--- src/rtl/uart_fifo_tx_if.sv ---
// Read-side bus between a synchronous FIFO and the UART transmitter that drains it.
// The transmitter is the master: it issues the pop strobe and consumes flag and data.
interface uart_fifo_tx_if #(
    parameter int data_width = 8
);
    logic                  fifo_empty;
    logic [data_width-1:0] fifo_rd_data;
    logic                  fifo_rd_en;

    modport master (
        input  fifo_empty,
        input  fifo_rd_data,
        output fifo_rd_en
    );

    modport slave (
        output fifo_empty,
        output fifo_rd_data,
        input  fifo_rd_en
    );
endinterface

--- src/rtl/uart_fifo_tx.sv ---
// UART transmitter that pops bytes from a registered-read FIFO and sends them LSB-first
// as start / data / optional parity / stop-bit frames on an idle-high serial line.
module uart_fifo_tx #(
    parameter int data_width   = 8,
    parameter int clks_per_bit = 16,
    parameter int parity_en    = 0,
    parameter int parity_odd   = 0,
    parameter int stop_bits    = 1
) (
    input  logic             clk,
    input  logic             rst,
    input  logic             tx_en,
    uart_fifo_tx_if.master   fifo,
    output logic             tx,
    output logic             tx_busy,
    output logic             tx_done
);
    localparam int CNT_W = $clog2(clks_per_bit);
    localparam int IDX_W = (data_width > 1) ? $clog2(data_width) : 1;

    localparam logic [CNT_W-1:0] CNT_LAST  = CNT_W'(clks_per_bit - 1);
    localparam logic [CNT_W-1:0] CNT_PRE   = CNT_W'(clks_per_bit - 2);
    localparam logic [IDX_W-1:0] IDX_LAST  = IDX_W'(data_width - 1);
    localparam logic [IDX_W-1:0] STOP_LAST = IDX_W'(stop_bits - 1);

    typedef enum logic [2:0] {
        IDLE   = 3'd0,
        FETCH  = 3'd1,
        LOAD   = 3'd2,
        START  = 3'd3,
        DATA   = 3'd4,
        PARITY = 3'd5,
        STOP   = 3'd6
    } state_t;

    state_t                state_r;
    logic [CNT_W-1:0]      cnt_r;
    logic [CNT_W-1:0]      cnt_next_s;
    logic [IDX_W-1:0]      idx_r;
    logic [data_width-1:0] shift_r;
    logic                  par_r;

    function automatic logic parity_of(input logic [data_width-1:0] d);
        return (^d) ^ 1'(parity_odd);
    endfunction

    // Pop strobe is a decode of the FETCH state, suppressed while reset is asserted.
    assign fifo.fifo_rd_en = (state_r == FETCH) && !rst;

    // Baud counter successor: wraps at every bit boundary.
    always_comb begin
        if (cnt_r == CNT_LAST) begin
            cnt_next_s = '0;
        end else begin
            cnt_next_s = cnt_r + 1'b1;
        end
    end

    // Frame sequencer with registered line, busy and done outputs.
    always_ff @(posedge clk) begin
        if (rst) begin
            state_r <= IDLE;
            tx      <= 1'b1;
            tx_busy <= 1'b0;
            tx_done <= 1'b0;
            cnt_r   <= '0;
            idx_r   <= '0;
            shift_r <= '0;
            par_r   <= 1'b0;
        end else begin
            tx_done <= 1'b0;
            case (state_r)
                IDLE: begin
                    tx <= 1'b1;
                    if (tx_en && !fifo.fifo_empty) begin
                        state_r <= FETCH;
                        tx_busy <= 1'b1;
                    end
                end
                FETCH: begin
                    state_r <= LOAD;
                end
                LOAD: begin
                    // Parity is latched now because the shift register is consumed bit by bit.
                    shift_r <= fifo.fifo_rd_data;
                    par_r   <= parity_of(fifo.fifo_rd_data);
                    tx      <= 1'b0;
                    cnt_r   <= '0;
                    idx_r   <= '0;
                    state_r <= START;
                end
                START: begin
                    cnt_r <= cnt_next_s;
                    if (cnt_r == CNT_LAST) begin
                        tx      <= shift_r[0];
                        shift_r <= shift_r >> 1;
                        state_r <= DATA;
                    end
                end
                DATA: begin
                    cnt_r <= cnt_next_s;
                    if (cnt_r == CNT_LAST) begin
                        if (idx_r == IDX_LAST) begin
                            idx_r <= '0;
                            if (parity_en != 0) begin
                                tx      <= par_r;
                                state_r <= PARITY;
                            end else begin
                                tx      <= 1'b1;
                                state_r <= STOP;
                            end
                        end else begin
                            idx_r   <= idx_r + 1'b1;
                            tx      <= shift_r[0];
                            shift_r <= shift_r >> 1;
                        end
                    end
                end
                PARITY: begin
                    cnt_r <= cnt_next_s;
                    if (cnt_r == CNT_LAST) begin
                        tx      <= 1'b1;
                        idx_r   <= '0;
                        state_r <= STOP;
                    end
                end
                STOP: begin
                    cnt_r <= cnt_next_s;
                    // Raised one cycle early so the registered pulse lands on the final stop cycle.
                    if ((cnt_r == CNT_PRE) && (idx_r == STOP_LAST)) begin
                        tx_done <= 1'b1;
                    end
                    if (cnt_r == CNT_LAST) begin
                        if (idx_r == STOP_LAST) begin
                            idx_r   <= '0;
                            tx_busy <= 1'b0;
                            state_r <= IDLE;
                        end else begin
                            idx_r <= idx_r + 1'b1;
                        end
                    end
                end
                default: begin
                    tx      <= 1'b1;
                    tx_busy <= 1'b0;
                    state_r <= IDLE;
                end
            endcase
        end
    end
endmodule

--- src/flat_wrapper.sv ---
// flat-port wrapper written by rule: the top's interface ports become plain ports
module uart_fifo_tx_flat 
#(
    parameter int data_width   = 8,
    parameter int clks_per_bit = 16,
    parameter int parity_en    = 0,
    parameter int parity_odd   = 0,
    parameter int stop_bits    = 1
)
  (clk, rst, tx_en, tx, tx_busy, tx_done, fifo_fifo_empty, fifo_fifo_rd_data, fifo_fifo_rd_en);
  uart_fifo_tx_if #(.data_width(data_width)) fifo_i ();
  input  logic clk;
  input  logic rst;
  input  logic tx_en;
  output logic tx;
  output logic tx_busy;
  output logic tx_done;
  input wire logic [$bits(fifo_i.fifo_empty)-1:0] fifo_fifo_empty;
  input wire logic [$bits(fifo_i.fifo_rd_data)-1:0] fifo_fifo_rd_data;
  output wire logic [$bits(fifo_i.fifo_rd_en)-1:0] fifo_fifo_rd_en;
  assign fifo_i.fifo_empty = fifo_fifo_empty;
  assign fifo_i.fifo_rd_data = fifo_fifo_rd_data;
  assign fifo_fifo_rd_en = fifo_i.fifo_rd_en;
  uart_fifo_tx #(.data_width(data_width), .clks_per_bit(clks_per_bit), .parity_en(parity_en), .parity_odd(parity_odd), .stop_bits(stop_bits)) u_core (.clk(clk), .rst(rst), .tx_en(tx_en), .fifo(fifo_i), .tx(tx), .tx_busy(tx_busy), .tx_done(tx_done));
endmodule
--- config.mk ---
export PLATFORM = asap7
export DESIGN_NAME = uart_fifo_tx_flat
export DESIGN_NICKNAME = d
export VERILOG_FILES = /design/src/rtl/uart_fifo_tx_if.sv /design/src/rtl/uart_fifo_tx.sv /design/src/flat_wrapper.sv
export SDC_FILE = /design/constraint.sdc
export NUM_CORES = 1
export LEC_CHECK = 0
export BUFFER_PORTS_ARGS = -buffer_cell BUFx4_ASAP7_75t_R
export CAP_MARGIN = 40
export CORE_MARGIN = 1
export CORE_UTILIZATION = 52
export CORNER = TC
export CTS_CLUSTER_DIAMETER = 8
export DETAILED_ROUTE_END_ITERATION = 6
export MAX_ROUTING_LAYER = M5
export PLACE_DENSITY = 0.74
export SLEW_MARGIN = 20
export SYNTH_ARGS = -nofsm -noshare
export SYNTH_HDL_FRONTEND = slang
export SYNTH_SLANG_ARGS = --single-unit
--- constraint.sdc ---
# times in ps, capacitances in fF
create_clock -name clk -period 430 [get_ports clk]
set_input_delay 64.5 -clock clk [delete_from_list [all_inputs] [get_ports clk]]
set_output_delay 64.5 -clock clk [all_outputs]
set_load 3 [all_outputs]
Word level (Yosys, flattened, before mapping)
Cells that the tools add are included.

Output and inout bits: 4. Input bits: 12. Register bits after elaboration: 21.

Muxes and demuxes: 30. Reduce and logical (&&, ||, !) cells: 19. $add $sub $neg: 2. Equality and inequality tests: 17. Bitwise operators: 3.

Operators by type and width (number): 3-bit 2-to-1 mux (12); 8-bit 2-to-1 mux (3); 8-bit one-hot mux with 3 select lines (1); 3-bit one-hot mux with 7 select lines (1); 4-bit AND reduction (4); 2-bit by 1-bit != test with 1-bit output (second input constant) (7); 3-bit == test (second input constant) (4); 3-bit one-hot mux with 4 select lines (1); 4-bit == test (second input constant) (2); 1-bit 2-to-1 mux (8); 4-bit one-hot mux with 2 select lines (1); 7-bit AND reduction (1); 3-bit by 2-bit == test with 1-bit output (second input constant) (2); 3-bit logical NOT (2); 1-bit one-hot mux with 5 select lines (1); 5-bit OR reduction (1); 4-bit by 1-bit adder with 4-bit output (second input constant) (1); 4-bit 2-to-1 mux (1); 4-bit nonzero test (1); 2-bit OR reduction (2); 4-bit OR reduction (1); 3-bit by 1-bit adder with 3-bit output (second input constant) (1); 3-bit by 1-bit == test with 1-bit output (second input constant) (1); 1-bit logical AND (3); 6 further kinds (9).

Depth between registers and ports, before layout
Gate-level depths: netlist of run 1.

Word-level depth: 4. Depth in mapped cells: 7. Depth with buffers taken out: 5.

Worst setup path before layout of run 1
No wires, ideal clock.

Kind: register -> register. From: register u_core.state_r[2]. To: register u_core.shift_r[0]. Period minus slack after synthesis: 256.6 ps. Setup time: 20.7 ps. Arrival: 235.9 ps. Path slack: 173.4 ps. Cell stages (with the launch flop): 7. Cell sequence: DFFHQNx1 INVx2 AND3x1 BUFx3 AO32x1 OA211x2 AOI211x1.

Longest elaborated chain between the ends: 3.

Ends and longest elaborated chain: start: declaration (RTL line uart_fifo_tx.sv:36) `state_t state_r;`; start signal: assignment (RTL line uart_fifo_tx.sv:62) `state_r <= IDLE;`; start signal: assignment (RTL line uart_fifo_tx.sv:76) `state_r <= FETCH;`; start signal: assignment (RTL line uart_fifo_tx.sv:81) `state_r <= LOAD;`; 3-bit == test / 3-bit by 2-bit == test with 1-bit output (equally long branches) (RTL line uart_fifo_tx.sv:72) `case (state_r)`; 2-bit by 1-bit != test with 1-bit output (no line), or another cell as far along; 4-bit AND reduction (no line); end signal: assignment (RTL line uart_fifo_tx.sv:85) `shift_r <= fifo.fifo_rd_data;`; end signal: assignment (RTL line uart_fifo_tx.sv:96) `shift_r <= shift_r >> 1;`; end signal: assignment (RTL line uart_fifo_tx.sv:115) `shift_r <= shift_r >> 1;`; end: declaration (RTL line uart_fifo_tx.sv:40) `logic [data_width-1:0] shift_r;`.

Several ways; a longest one is shown, not always the timed one. A chain may end at the register's enable or synchronous reset.

Worst setup path after layout of run 1
From: register u_core.state_r[1]. To: output port fifo_fifo_rd_en.

Longest elaborated chain between the ends: 2.

Ends and longest elaborated chain: 3-bit by 1-bit == test with 1-bit output (RTL line uart_fifo_tx.sv:48) `assign fifo.fifo_rd_en = (state_r == FETCH) && !rst;`; 1-bit logical AND (RTL line uart_fifo_tx.sv:48); end: declaration (RTL line flat_wrapper.sv:20) `output wire logic [$bits(fifo_i.fifo_rd_en)-1:0] fifo_fifo_rd_en;`.

No other way between the ends.

==> results of run 1 <==
## cell usage after synthesis (3+ instances only)
cell,instances
BUFx2,4
NOR2x1,9
AOI21x1,5
INVx1,25
AOI211x1,7
AND2x2,5
OR3x1,20
AND4x1,3
BUFx6f,3
AO21x1,9
NAND2x1,12
OA211x2,10
OA21x2,6
DFFHQNx1,21
XNOR2x2,3
## power groups by stage
stage                     clock network [mW]  registers [mW]  logic, mW
final                                 0.0271          0.0799     0.0521
after global routing                  0.0293          0.0804     0.0545
after CTS                             0.0275          0.0799     0.0523
after detailed placement                   0          0.0825     0.0521
after global placement                     0          0.0824     0.0516
after floorplan                            0          0.0779     0.0508
## cells by family after synthesis
| logic type | Yosys count |
|---|---|
| simple gates | 58 |
| compound gates | 44 |
| buf+inv | 35 |
| xor+xnor | 3 |
| flops | 21 |
## final timing paths
| path | to | slack [ps] | from |
|---|---|---|---|
| worst max-delay path | fifo_fifo_rd_en | 122 | u_core.state_r[1] |
| worst max register to register | u_core.shift_r[0] | 132 | u_core.state_r[1] |
| worst min-delay path | u_core.idx_r[1] | 48 | rst |
| worst min register to register | u_core.shift_r[6] | 57 | u_core.shift_r[6] |
## per-layer routing
| metal | up-vias | wire (µm) | track usage [%] |
|---|---|---|---|
| M7 | - | 0 | - |
| M5 | 0 | 9 | 2.379 |
| M6 | 0 | 0 | - |
| M3 | 58 | 149 | 11.90 |
| M2 | 739 | 144 | 15.68 |
| M4 | 12 | 20 | 1.636 |
| M1 | 575 | - | - |
## sequential cells by signal, summed over array words and instances (netlist names)
signal,flops
u_core.shift_r,8
u_core.tx_busy,1
u_core.idx_r,3
u_core.cnt_r,4
u_core.tx,1
u_core.state_r,3
u_core.tx_done,1
## critical path: stages (launching register included)
cell and delay, ps:
DFFHQNx1 95, NAND2x1 31, OR3x1 35, INVx1 9, BUFx4 25
## cell type report
cell class              count  area share (%)
repair buffers             16           7.541
flip-flops and latches     21           28.53
multi-input cells         105           51.22
well taps                  44           5.978
clock buffers               4           1.359
inverters                  26           5.367
==> results.sh, run 1 <==
export IMPL_status="finished clean"
export IMPL_final_common_cell="INVx1"
export IMPL_die_h_um=8.072
export IMPL_synth_seq_area_share_pct=31.94
export IMPL_fin_cells=216
export IMPL_p_per_area_nw_per_um2=7414
export IMPL_crit_required_ps=366
export IMPL_grt_usage_pct=8.424
export IMPL_hold_ws_ps=48.04
export IMPL_ant_nets=0
export IMPL_netlist_instances=161
export IMPL_p_comb_share_pct=32.8
export IMPL_drt_initial_drc_count=71
export IMPL_seqPwrFrac_pct=50.2
export IMPL_finalCritPeriodShare_pct=71.70
export IMPL_maxCapViolations=0
export IMPL_swShare_pct=32.96
export IMPL_power_leakage_nw=18.54
export IMPL_rsz0062_at_grt="false"
export IMPL_grt_pass1_wl_um=556
export IMPL_synth_area_top_cells="DFFHQNx1, OR3x1, AOI211x1, OA211x2, INVx1"
export IMPL_startpoint_type="flip-flop"
export IMPL_postCtsSetupRepairBufs=0
export IMPL_min_period_ps=308.3
export IMPL_worst_slew_pin_slew_ps=100.6
export IMPL_ys_ff_latch=21
export IMPL_fmax_mhz=3243
export IMPL_cts_htree_levels=1
export IMPL_synth_xor_area_share_pct=2.510
export IMPL_ys_flop_type="DFFHQNx1"
export IMPL_cts_tree="done"
export IMPL_synth_compound_area_share_pct=27.53
export IMPL_num_io_pins=16
export IMPL_cts_sinks=21
export IMPL_overflow=0
export IMPL_avgRoutedWirePerCell_um=1.495
export IMPL_power_total_uw=159.1
export IMPL_viasPerCell=6.407
export IMPL_p_switching_uw=52.44
export IMPL_place_congestion=0.5057
export IMPL_stdcell_area_um2=21.46
export IMPL_hold_viol=0
export IMPL_finalSetupViolCount=0
export IMPL_synth_simple_area_share_pct=27.30
export IMPL_num_rows=22
export IMPL_clockRootBuffer="BUFx2"
export IMPL_layout_common_cells="INVx1, DFFHQNx1, OR3x1, BUFx4, NAND2x1"
export IMPL_ctsResizeCount=0
export IMPL_multi_input_area_um2=10.99
export IMPL_chipWidth_um=8.072
export IMPL_layout_drive_gt1_share_pct=29.65
export IMPL_diodes=0
export IMPL_postCtsHoldBufs=0
export IMPL_start_util_pct=53.85
export IMPL_synth_fp_nets=173
export IMPL_synth_fa_ha_area_share_pct=0
export IMPL_fin_util_pct=60.28
export IMPL_p_int_uw=106.7
export IMPL_slew_headroom_pct=68.57
export IMPL_synthToLayoutAreaGrowth_pct=11.94
export IMPL_irDropWorstVdd_mv=2.241
export IMPL_async_reset_ff_share_pct=0
export IMPL_vias=1384
export IMPL_crit_fanout=11
export IMPL_synth_cell_area_um2=19.17
export IMPL_layout_nets=185
export IMPL_final_seq_area_um2=6.124
export IMPL_dp_slack_ps=138.0
export IMPL_core_um2=35.60
export IMPL_synth_comb_area_leader="compound AO/OA/AOI/OAI gates"
export IMPL_min_path_cells=2
export IMPL_synth_cell_type_count=29
export IMPL_dr_pass1_iters=2
export IMPL_path_class="reg -> out"
export IMPL_routed_wl_um=323
export IMPL_cts_buffers=3
export IMPL_clock_latency_ps=48
export IMPL_fillerInstances=218
export IMPL_hold_path_class="in -> reg"
export IMPL_yosys_warnings=1
export IMPL_post_place_cells=212
export IMPL_setup_slack_ps=121.7
export IMPL_critical_path_arrival_ps=244
export IMPL_grt_max_degree=21
export IMPL_worstSetupEndpointType="output port"
export IMPL_dp_hpwl_um=241
export IMPL_avgSynthCellArea_um2=0.1191
export IMPL_fin_tns_setup_ps=0
export IMPL_cts_clk_slew_worst_paths_ps=37
export IMPL_slew_violations=0
export IMPL_die_area_um2=65.16
export IMPL_p_clk_share_pct=17.0
export IMPL_netlist_area_leader_share_pct=31.94
export IMPL_portBuffers=15
export IMPL_fin_skew_ps=4.333
export IMPL_clk_path_buf_depth=2
export IMPL_worstRegToRegCells=5
export IMPL_grt_pass1_vias=1299
export IMPL_yosysTopAreaCell="DFFHQNx1"
export IMPL_drcViolationCount=0
export IMPL_detailed_place_area_um2=21.17
No activity file was read; power rests on OpenSTA's default activity.
==> inputs of run 2 (changes only) <==
--- a/config.mk
+++ b/config.mk
@@ -13,7 +13,7 @@
 export CTS_CLUSTER_DIAMETER = 8
 export DETAILED_ROUTE_END_ITERATION = 6
 export MAX_ROUTING_LAYER = M5
-export PLACE_DENSITY = 0.74
+export PLACE_DENSITY = 0.76
 export SLEW_MARGIN = 20
 export SYNTH_ARGS = -nofsm -noshare
 export SYNTH_HDL_FRONTEND = slang
==> constraint.sdc (replaced) <==
# times in ps, capacitances in fF
create_clock -name clk -period 250 [get_ports clk]
set_input_delay 37.5 -clock clk [delete_from_list [all_inputs] [get_ports clk]]
set_output_delay 37.5 -clock clk [all_outputs]
set_load 3 [all_outputs]
==> run 2 against run 1 <==
Against the previous run: non-clock buffer count is 21 higher; routed wire length increased by 11%; largest cell class unchanged; first-iteration DRC count decreased by 75%; critical endpoint is now u_core.cnt_r[3]; sequential share of layout area down 2.8 points.
==> results.sh, run 2 (same netlist as run 1, synthesis figures left out) <==
export IMPL_dr_pass1_iters=4
export IMPL_final_common_cell="INVx1"
export IMPL_r2r_end="u_core.cnt_r[3]"
export IMPL_irDropWorstVdd_mv=4.104
export IMPL_vias=1514
export IMPL_hold_viol=0
export IMPL_critical_path_arrival_ps=284
export IMPL_maxCapViolations=0
export IMPL_place_congestion=0.5174
export IMPL_grt_pass1_wl_um=608
export IMPL_grt_usage_pct=9.129
export IMPL_viasPerCell=6.388
export IMPL_setup_slack_ps=3.048
export IMPL_layout_drive_gt1_share_pct=39.90
export IMPL_grt_max_degree=13
export IMPL_num_io_pins=16
export IMPL_ant_nets=0
export IMPL_min_path_cells=2
export IMPL_cts_clk_slew_worst_paths_ps=38
export IMPL_die_area_um2=65.16
export IMPL_routed_wl_um=359
export IMPL_worst_slew_pin_slew_ps=47.85
export IMPL_rrSetupSlack_ps=3
export IMPL_crit_fanout=4
export IMPL_fmax_mhz=4049
export IMPL_dp_hpwl_um=272.8
export IMPL_overflow=0
export IMPL_slew_headroom_pct=85.05
export IMPL_fin_tns_setup_ps=0
export IMPL_path_class="reg -> reg"
export IMPL_crit_required_ps=287
export IMPL_dp_slack_ps=5.605
export IMPL_diodes=0
export IMPL_clk_path_buf_depth=2
export IMPL_layout_common_cells="INVx1, DFFHQNx1, OR3x1, BUFx3, BUFx4"
export IMPL_clockRootBuffer="BUFx2"
export IMPL_fin_skew_ps=4.679
export IMPL_hold_path_class="in -> reg"
export IMPL_min_to="u_core.idx_r[2]"
export IMPL_status="finished clean"
export IMPL_worstReg2RegStart="u_core.state_r[1]"
export IMPL_hold_ws_ps=13.28
export IMPL_worstHoldStart="rst"
export IMPL_drt_initial_drc_count=18
export IMPL_synthToLayoutAreaGrowth_pct=24.33
export IMPL_startpoint_type="flip-flop"
export IMPL_worstRegToRegCells=7
export IMPL_top_regs="u_core.shift_r x8, u_core.cnt_r x4"
export IMPL_power_leakage_nw=23.30
export IMPL_largest_register="u_core.shift_r"
export IMPL_portBuffers=15
export IMPL_post_place_cells=228
export IMPL_num_rows=22
export IMPL_worstSetupEndpointType="flip-flop"
export IMPL_core_um2=35.60
export IMPL_die_h_um=8.072
export IMPL_fin_cells=237
export IMPL_cts_tree="done"
export IMPL_avgRoutedWirePerCell_um=1.515
export IMPL_drcViolationCount=0
export IMPL_cts_buffers=3
export IMPL_finalSetupViolCount=0
export IMPL_p_per_area_nw_per_um2=13010
export IMPL_cts_sinks=21
export IMPL_chipWidth_um=8.072
export IMPL_finalCritPeriodShare_pct=98.78
export IMPL_layout_nets=206
export IMPL_grt_pass1_vias=1416
export IMPL_largest_reg_flops=8
export IMPL_slew_violations=0
export IMPL_min_period_ps=247.0
export IMPL_start_util_pct=53.85
export IMPL_clock_latency_ps=48
export IMPL_cts_htree_levels=1
export IMPL_fillerInstances=195
## run 2: how the worst max path moves through the flow
stage	from	to	slack (ps)	depth (start not counted)
2_1_floorplan	u_core.state_r[2]	u_core.shift_r[0]	-4	6
3_3_place_gp	u_core.cnt_r[2]	u_core.tx	10	5
3_5_place_dp	u_core.state_r[2]	u_core.shift_r[3]	6	5
4_1_cts	u_core.state_r[2]	u_core.shift_r[0]	2	6
5_1_grt	u_core.state_r[0]	fifo_fifo_rd_en	-0.1	4
6_report	u_core.state_r[1]	u_core.cnt_r[3]	3	7
## run 2: cell type report
class	instances	area, µm²	share of cell area [%]
multi-input cells	105	11.21	47.03
repair buffers	37	3.645	15.29
clock buffers	4	0.4228	1.774
flip-flops and latches	21	6.124	25.69
inverters	26	1.152	4.832
well taps	44	1.283	5.382
## run 2: worst max-delay path, cell delays in order, from the launching register on
cell      delay, ps
DFFHQNx1         64
BUFx3            26
BUFx4f           20
OR3x1            20
NAND2x1          16
OR4x1            41
XNOR2x2          30
AND2x2           19
## run 2: report_power, final
group / switching, mW / leakage [nW] / internal [mW]
registers: 0.00938 / 4.66 / 0.121
logic: 0.0564 / 18.1 / 0.0625
clock network: 0.0312 / 0.512 / 0.0292
## run 2: per-layer routing
metal / GRT usage (%) / vias up / wire [µm]
M5: 2.115 / 0 / 12
M4: 1.573 / 15 / 22
M6: - / 0 / 0
M2: 14.98 / 811 / 137
M1: - / 617 / -
M3: 15.10 / 71 / 185
M7: - / - / 0
## run 2: what timing repair did
| item | in CTS | in global routing |
|---|---|---|
| hold buffers | 0 | 0 |
| endpoints found under the setup margin | 1 | 9 |
| endpoints found under the hold margin | 0 | 0 |
| resized for setup | 7 | 5 |
| pin swaps | 2 | 5 |
| setup buffers | 4 | 2 |
| cloned | 0 | 0 |
## run 2: through the flow
step	instance area (µm²)	power (mW)	util [%]
global route	23.84	0.3190	66.95
floorplan	19.17	0.2213	-
detailed placement	22.57	0.2424	63.39
global placement	22.57	0.2411	63.39
finish	23.84	0.3102	66.95
CTS	23.49	0.3052	65.97
==> inputs of run 3 (changes only) <==
--- a/config.mk
+++ b/config.mk
@@ -7,7 +7,7 @@
 export LEC_CHECK = 0
 export BUFFER_PORTS_ARGS = -buffer_cell BUFx4_ASAP7_75t_R
 export CAP_MARGIN = 40
-export CORE_MARGIN = 1
+export CORE_MARGIN = 0.75
 export CORE_UTILIZATION = 52
 export CORNER = TC
 export CTS_CLUSTER_DIAMETER = 8
==> run 3 against run 2 <==
Against the previous run: register-to-register slack got worse by 2 ps; combinational power barely moved; final area rose by 1.3%; non-clock buffer count rose by 3; total power fell by 3.8%; critical path type unchanged.
==> results.sh, run 3 (same netlist as run 1, synthesis figures left out) <==
export IMPL_status="finished clean"
export IMPL_cts_tree="done"
export IMPL_drcViolationCount=0
export IMPL_maxCapViolations=0
export IMPL_place_congestion=0.5281
export IMPL_cts_clk_slew_worst_paths_ps=37
export IMPL_rrSetupSlack_ps=0.6
export IMPL_grt_max_degree=13
export IMPL_routed_wl_um=378
export IMPL_die_area_um2=57.34
export IMPL_clock_latency_ps=48
export IMPL_worst_slew_pin_slew_ps=40.82
export IMPL_critical_path_arrival_ps=287
export IMPL_ant_nets=0
export IMPL_dp_hpwl_um=271.6
export IMPL_layout_nets=209
export IMPL_layout_common_cells="INVx1, BUFx3, DFFHQNx1, OR3x1, BUFx4"
export IMPL_grt_usage_pct=10.97
export IMPL_min_period_ps=249.4
export IMPL_postCtsHoldBufs=0
export IMPL_drt_initial_drc_count=38
export IMPL_clk_path_buf_depth=2
export IMPL_fin_util_pct=67.21
export IMPL_finalSetupViolCount=0
export IMPL_crit_required_ps=287
export IMPL_slew_headroom_pct=87.24
export IMPL_cts_sinks=21
export IMPL_hold_ws_ps=10.96
export IMPL_power_total_uw=298.2
export IMPL_die_h_um=7.572
export IMPL_cp_common_cell="BUFx3"
export IMPL_avgRoutedWirePerCell_um=1.575
export IMPL_largest_register="u_core.shift_r"
export IMPL_clockRootBuffer="BUFx2"
export IMPL_vias=1569
export IMPL_irDropWorstVdd_mv=4.367
export IMPL_portBuffers=15
export IMPL_wl_m3_um=192
export IMPL_path_class="reg -> reg"
export IMPL_p_per_area_nw_per_um2=12350
export IMPL_startpoint_type="flip-flop"
export IMPL_finalCritPeriodShare_pct=99.77
export IMPL_core_um2=35.93
export IMPL_overflow=0
export IMPL_hold_path_class="in -> reg"
export IMPL_crit_fanout=6
export IMPL_largest_reg_flops=8
export IMPL_layout_drive_gt1_share_pct=40.82
export IMPL_cts_htree_levels=1
export IMPL_slowest_delay_ps=63
export IMPL_hold_viol=0
export IMPL_path_buf_inv=2
export IMPL_final_common_cell="INVx1"
export IMPL_crit_family="simple AND/OR/NAND/NOR gates"
export IMPL_drt_m2_wl_um=144
export IMPL_chipWidth_um=7.572
export IMPL_slew_violations=0
export IMPL_dr_pass1_iters=2
export IMPL_fmax_mhz=4009
export IMPL_cp_slowest_cell="DFFHQNx1"
export IMPL_fin_skew_ps=4.045
export IMPL_rsz0062_at_grt="true"
export IMPL_path_cells="BUFx3 > BUFx3 > OR3x1 > NAND2x1 > OR4x1 > XNOR2x2 > AND2x2"
export IMPL_worstSetupEndpointType="flip-flop"
export IMPL_num_rows=22
export IMPL_cts_buffers=3
export IMPL_num_io_pins=16
export IMPL_viasPerCell=6.538
export IMPL_dr_wl_m4_um=29
export IMPL_fillerInstances=187
export IMPL_top_regs="u_core.shift_r x8, u_core.cnt_r x4"
export IMPL_power_leakage_nw=24.29
export IMPL_grt_pass1_vias=1445
export IMPL_diodes=0
export IMPL_synthToLayoutAreaGrowth_pct=25.93
export IMPL_start_util_pct=53.37
export IMPL_grt_pass1_wl_um=617
==> run 3: cell types whose count changed in the layout (fill, tap and decap cells not counted) <==
cell / delta
BUFx12f: +1
BUFx3: +2
BUFx10: -1
BUFx2: +1
==> run 3: metrics by stage <==
stage                     setup TNS, ps  std cells  setup slack (ps)  cell area [µm²]
after global placement                0        227             1.595            22.48
final                                 0        240            0.5696            24.14
after floorplan                  -29.97        161            -4.381            19.17
after detailed placement         -5.407        227            -1.502            22.48
after global routing             -34.69        240            -5.834            24.14
after CTS                        -10.01        236            -3.130            23.36
==> run 3: worst reg2reg max path: cells and delay by family (launching register included) <==
| kind | cells | stage delay (ps) |
|---|---|---|
| xor gates and xnor gates | 1 | 29 |
| buffers and inverters | 2 | 49 |
| and+or+nand+nor | 4 | 98 |
| DFF | 1 | 63 |
==> run 3: layout make-up <==
| class | count | area [µm²] | share of cell area (%) |
|---|---|---|---|
| Clock buffer | 4 | 0.2916 | 1.208 |
| Sequential cell | 21 | 6.124 | 25.36 |
| Inverter | 26 | 1.152 | 4.771 |
| Timing Repair Buffer | 40 | 4.082 | 16.91 |
| Multi-Input combinational cell | 105 | 11.21 | 46.44 |
| Tap cell | 44 | 1.283 | 5.314 |
==> run 3: path summary, 6_finish.rpt <==
path,startpoint,to,cells after the start
worst max-delay path,u_core.state_r[1],u_core.cnt_r[3],7
worst min-delay path,rst,u_core.cnt_r[0],2
worst max register to register,u_core.state_r[1],u_core.cnt_r[3],7
worst min register to register,u_core.shift_r[4],u_core.shift_r[4],1
==> run 3: layer usage <==
layer | part of all wire [%] | vias to the layer above | track usage, %
M1 | - | 623 | -
M2 | 38 | 836 | 19.00
M3 | 51 | 94 | 16.91
M4 | 7.7 | 16 | 1.738
M5 | 3.2 | 0 | 3.292
M6 | 0 | 0 | -
M7 | 0 | - | -
==> run 3: power by group <==
group	switching (mW)	internal, mW	leakage [nW]
Sequential	0.00862	0.121	4.66
Combinational	0.0581	0.0626	19.4
Clock	0.0310	0.0164	0.273
==> run 3: what timing repair did <==
item	4_1_cts	5_1_grt
endpoints found under the setup margin	8	8
pin swaps	0	5
resized for setup	3	10
setup buffers	5	4
hold endpoints to repair	0	0
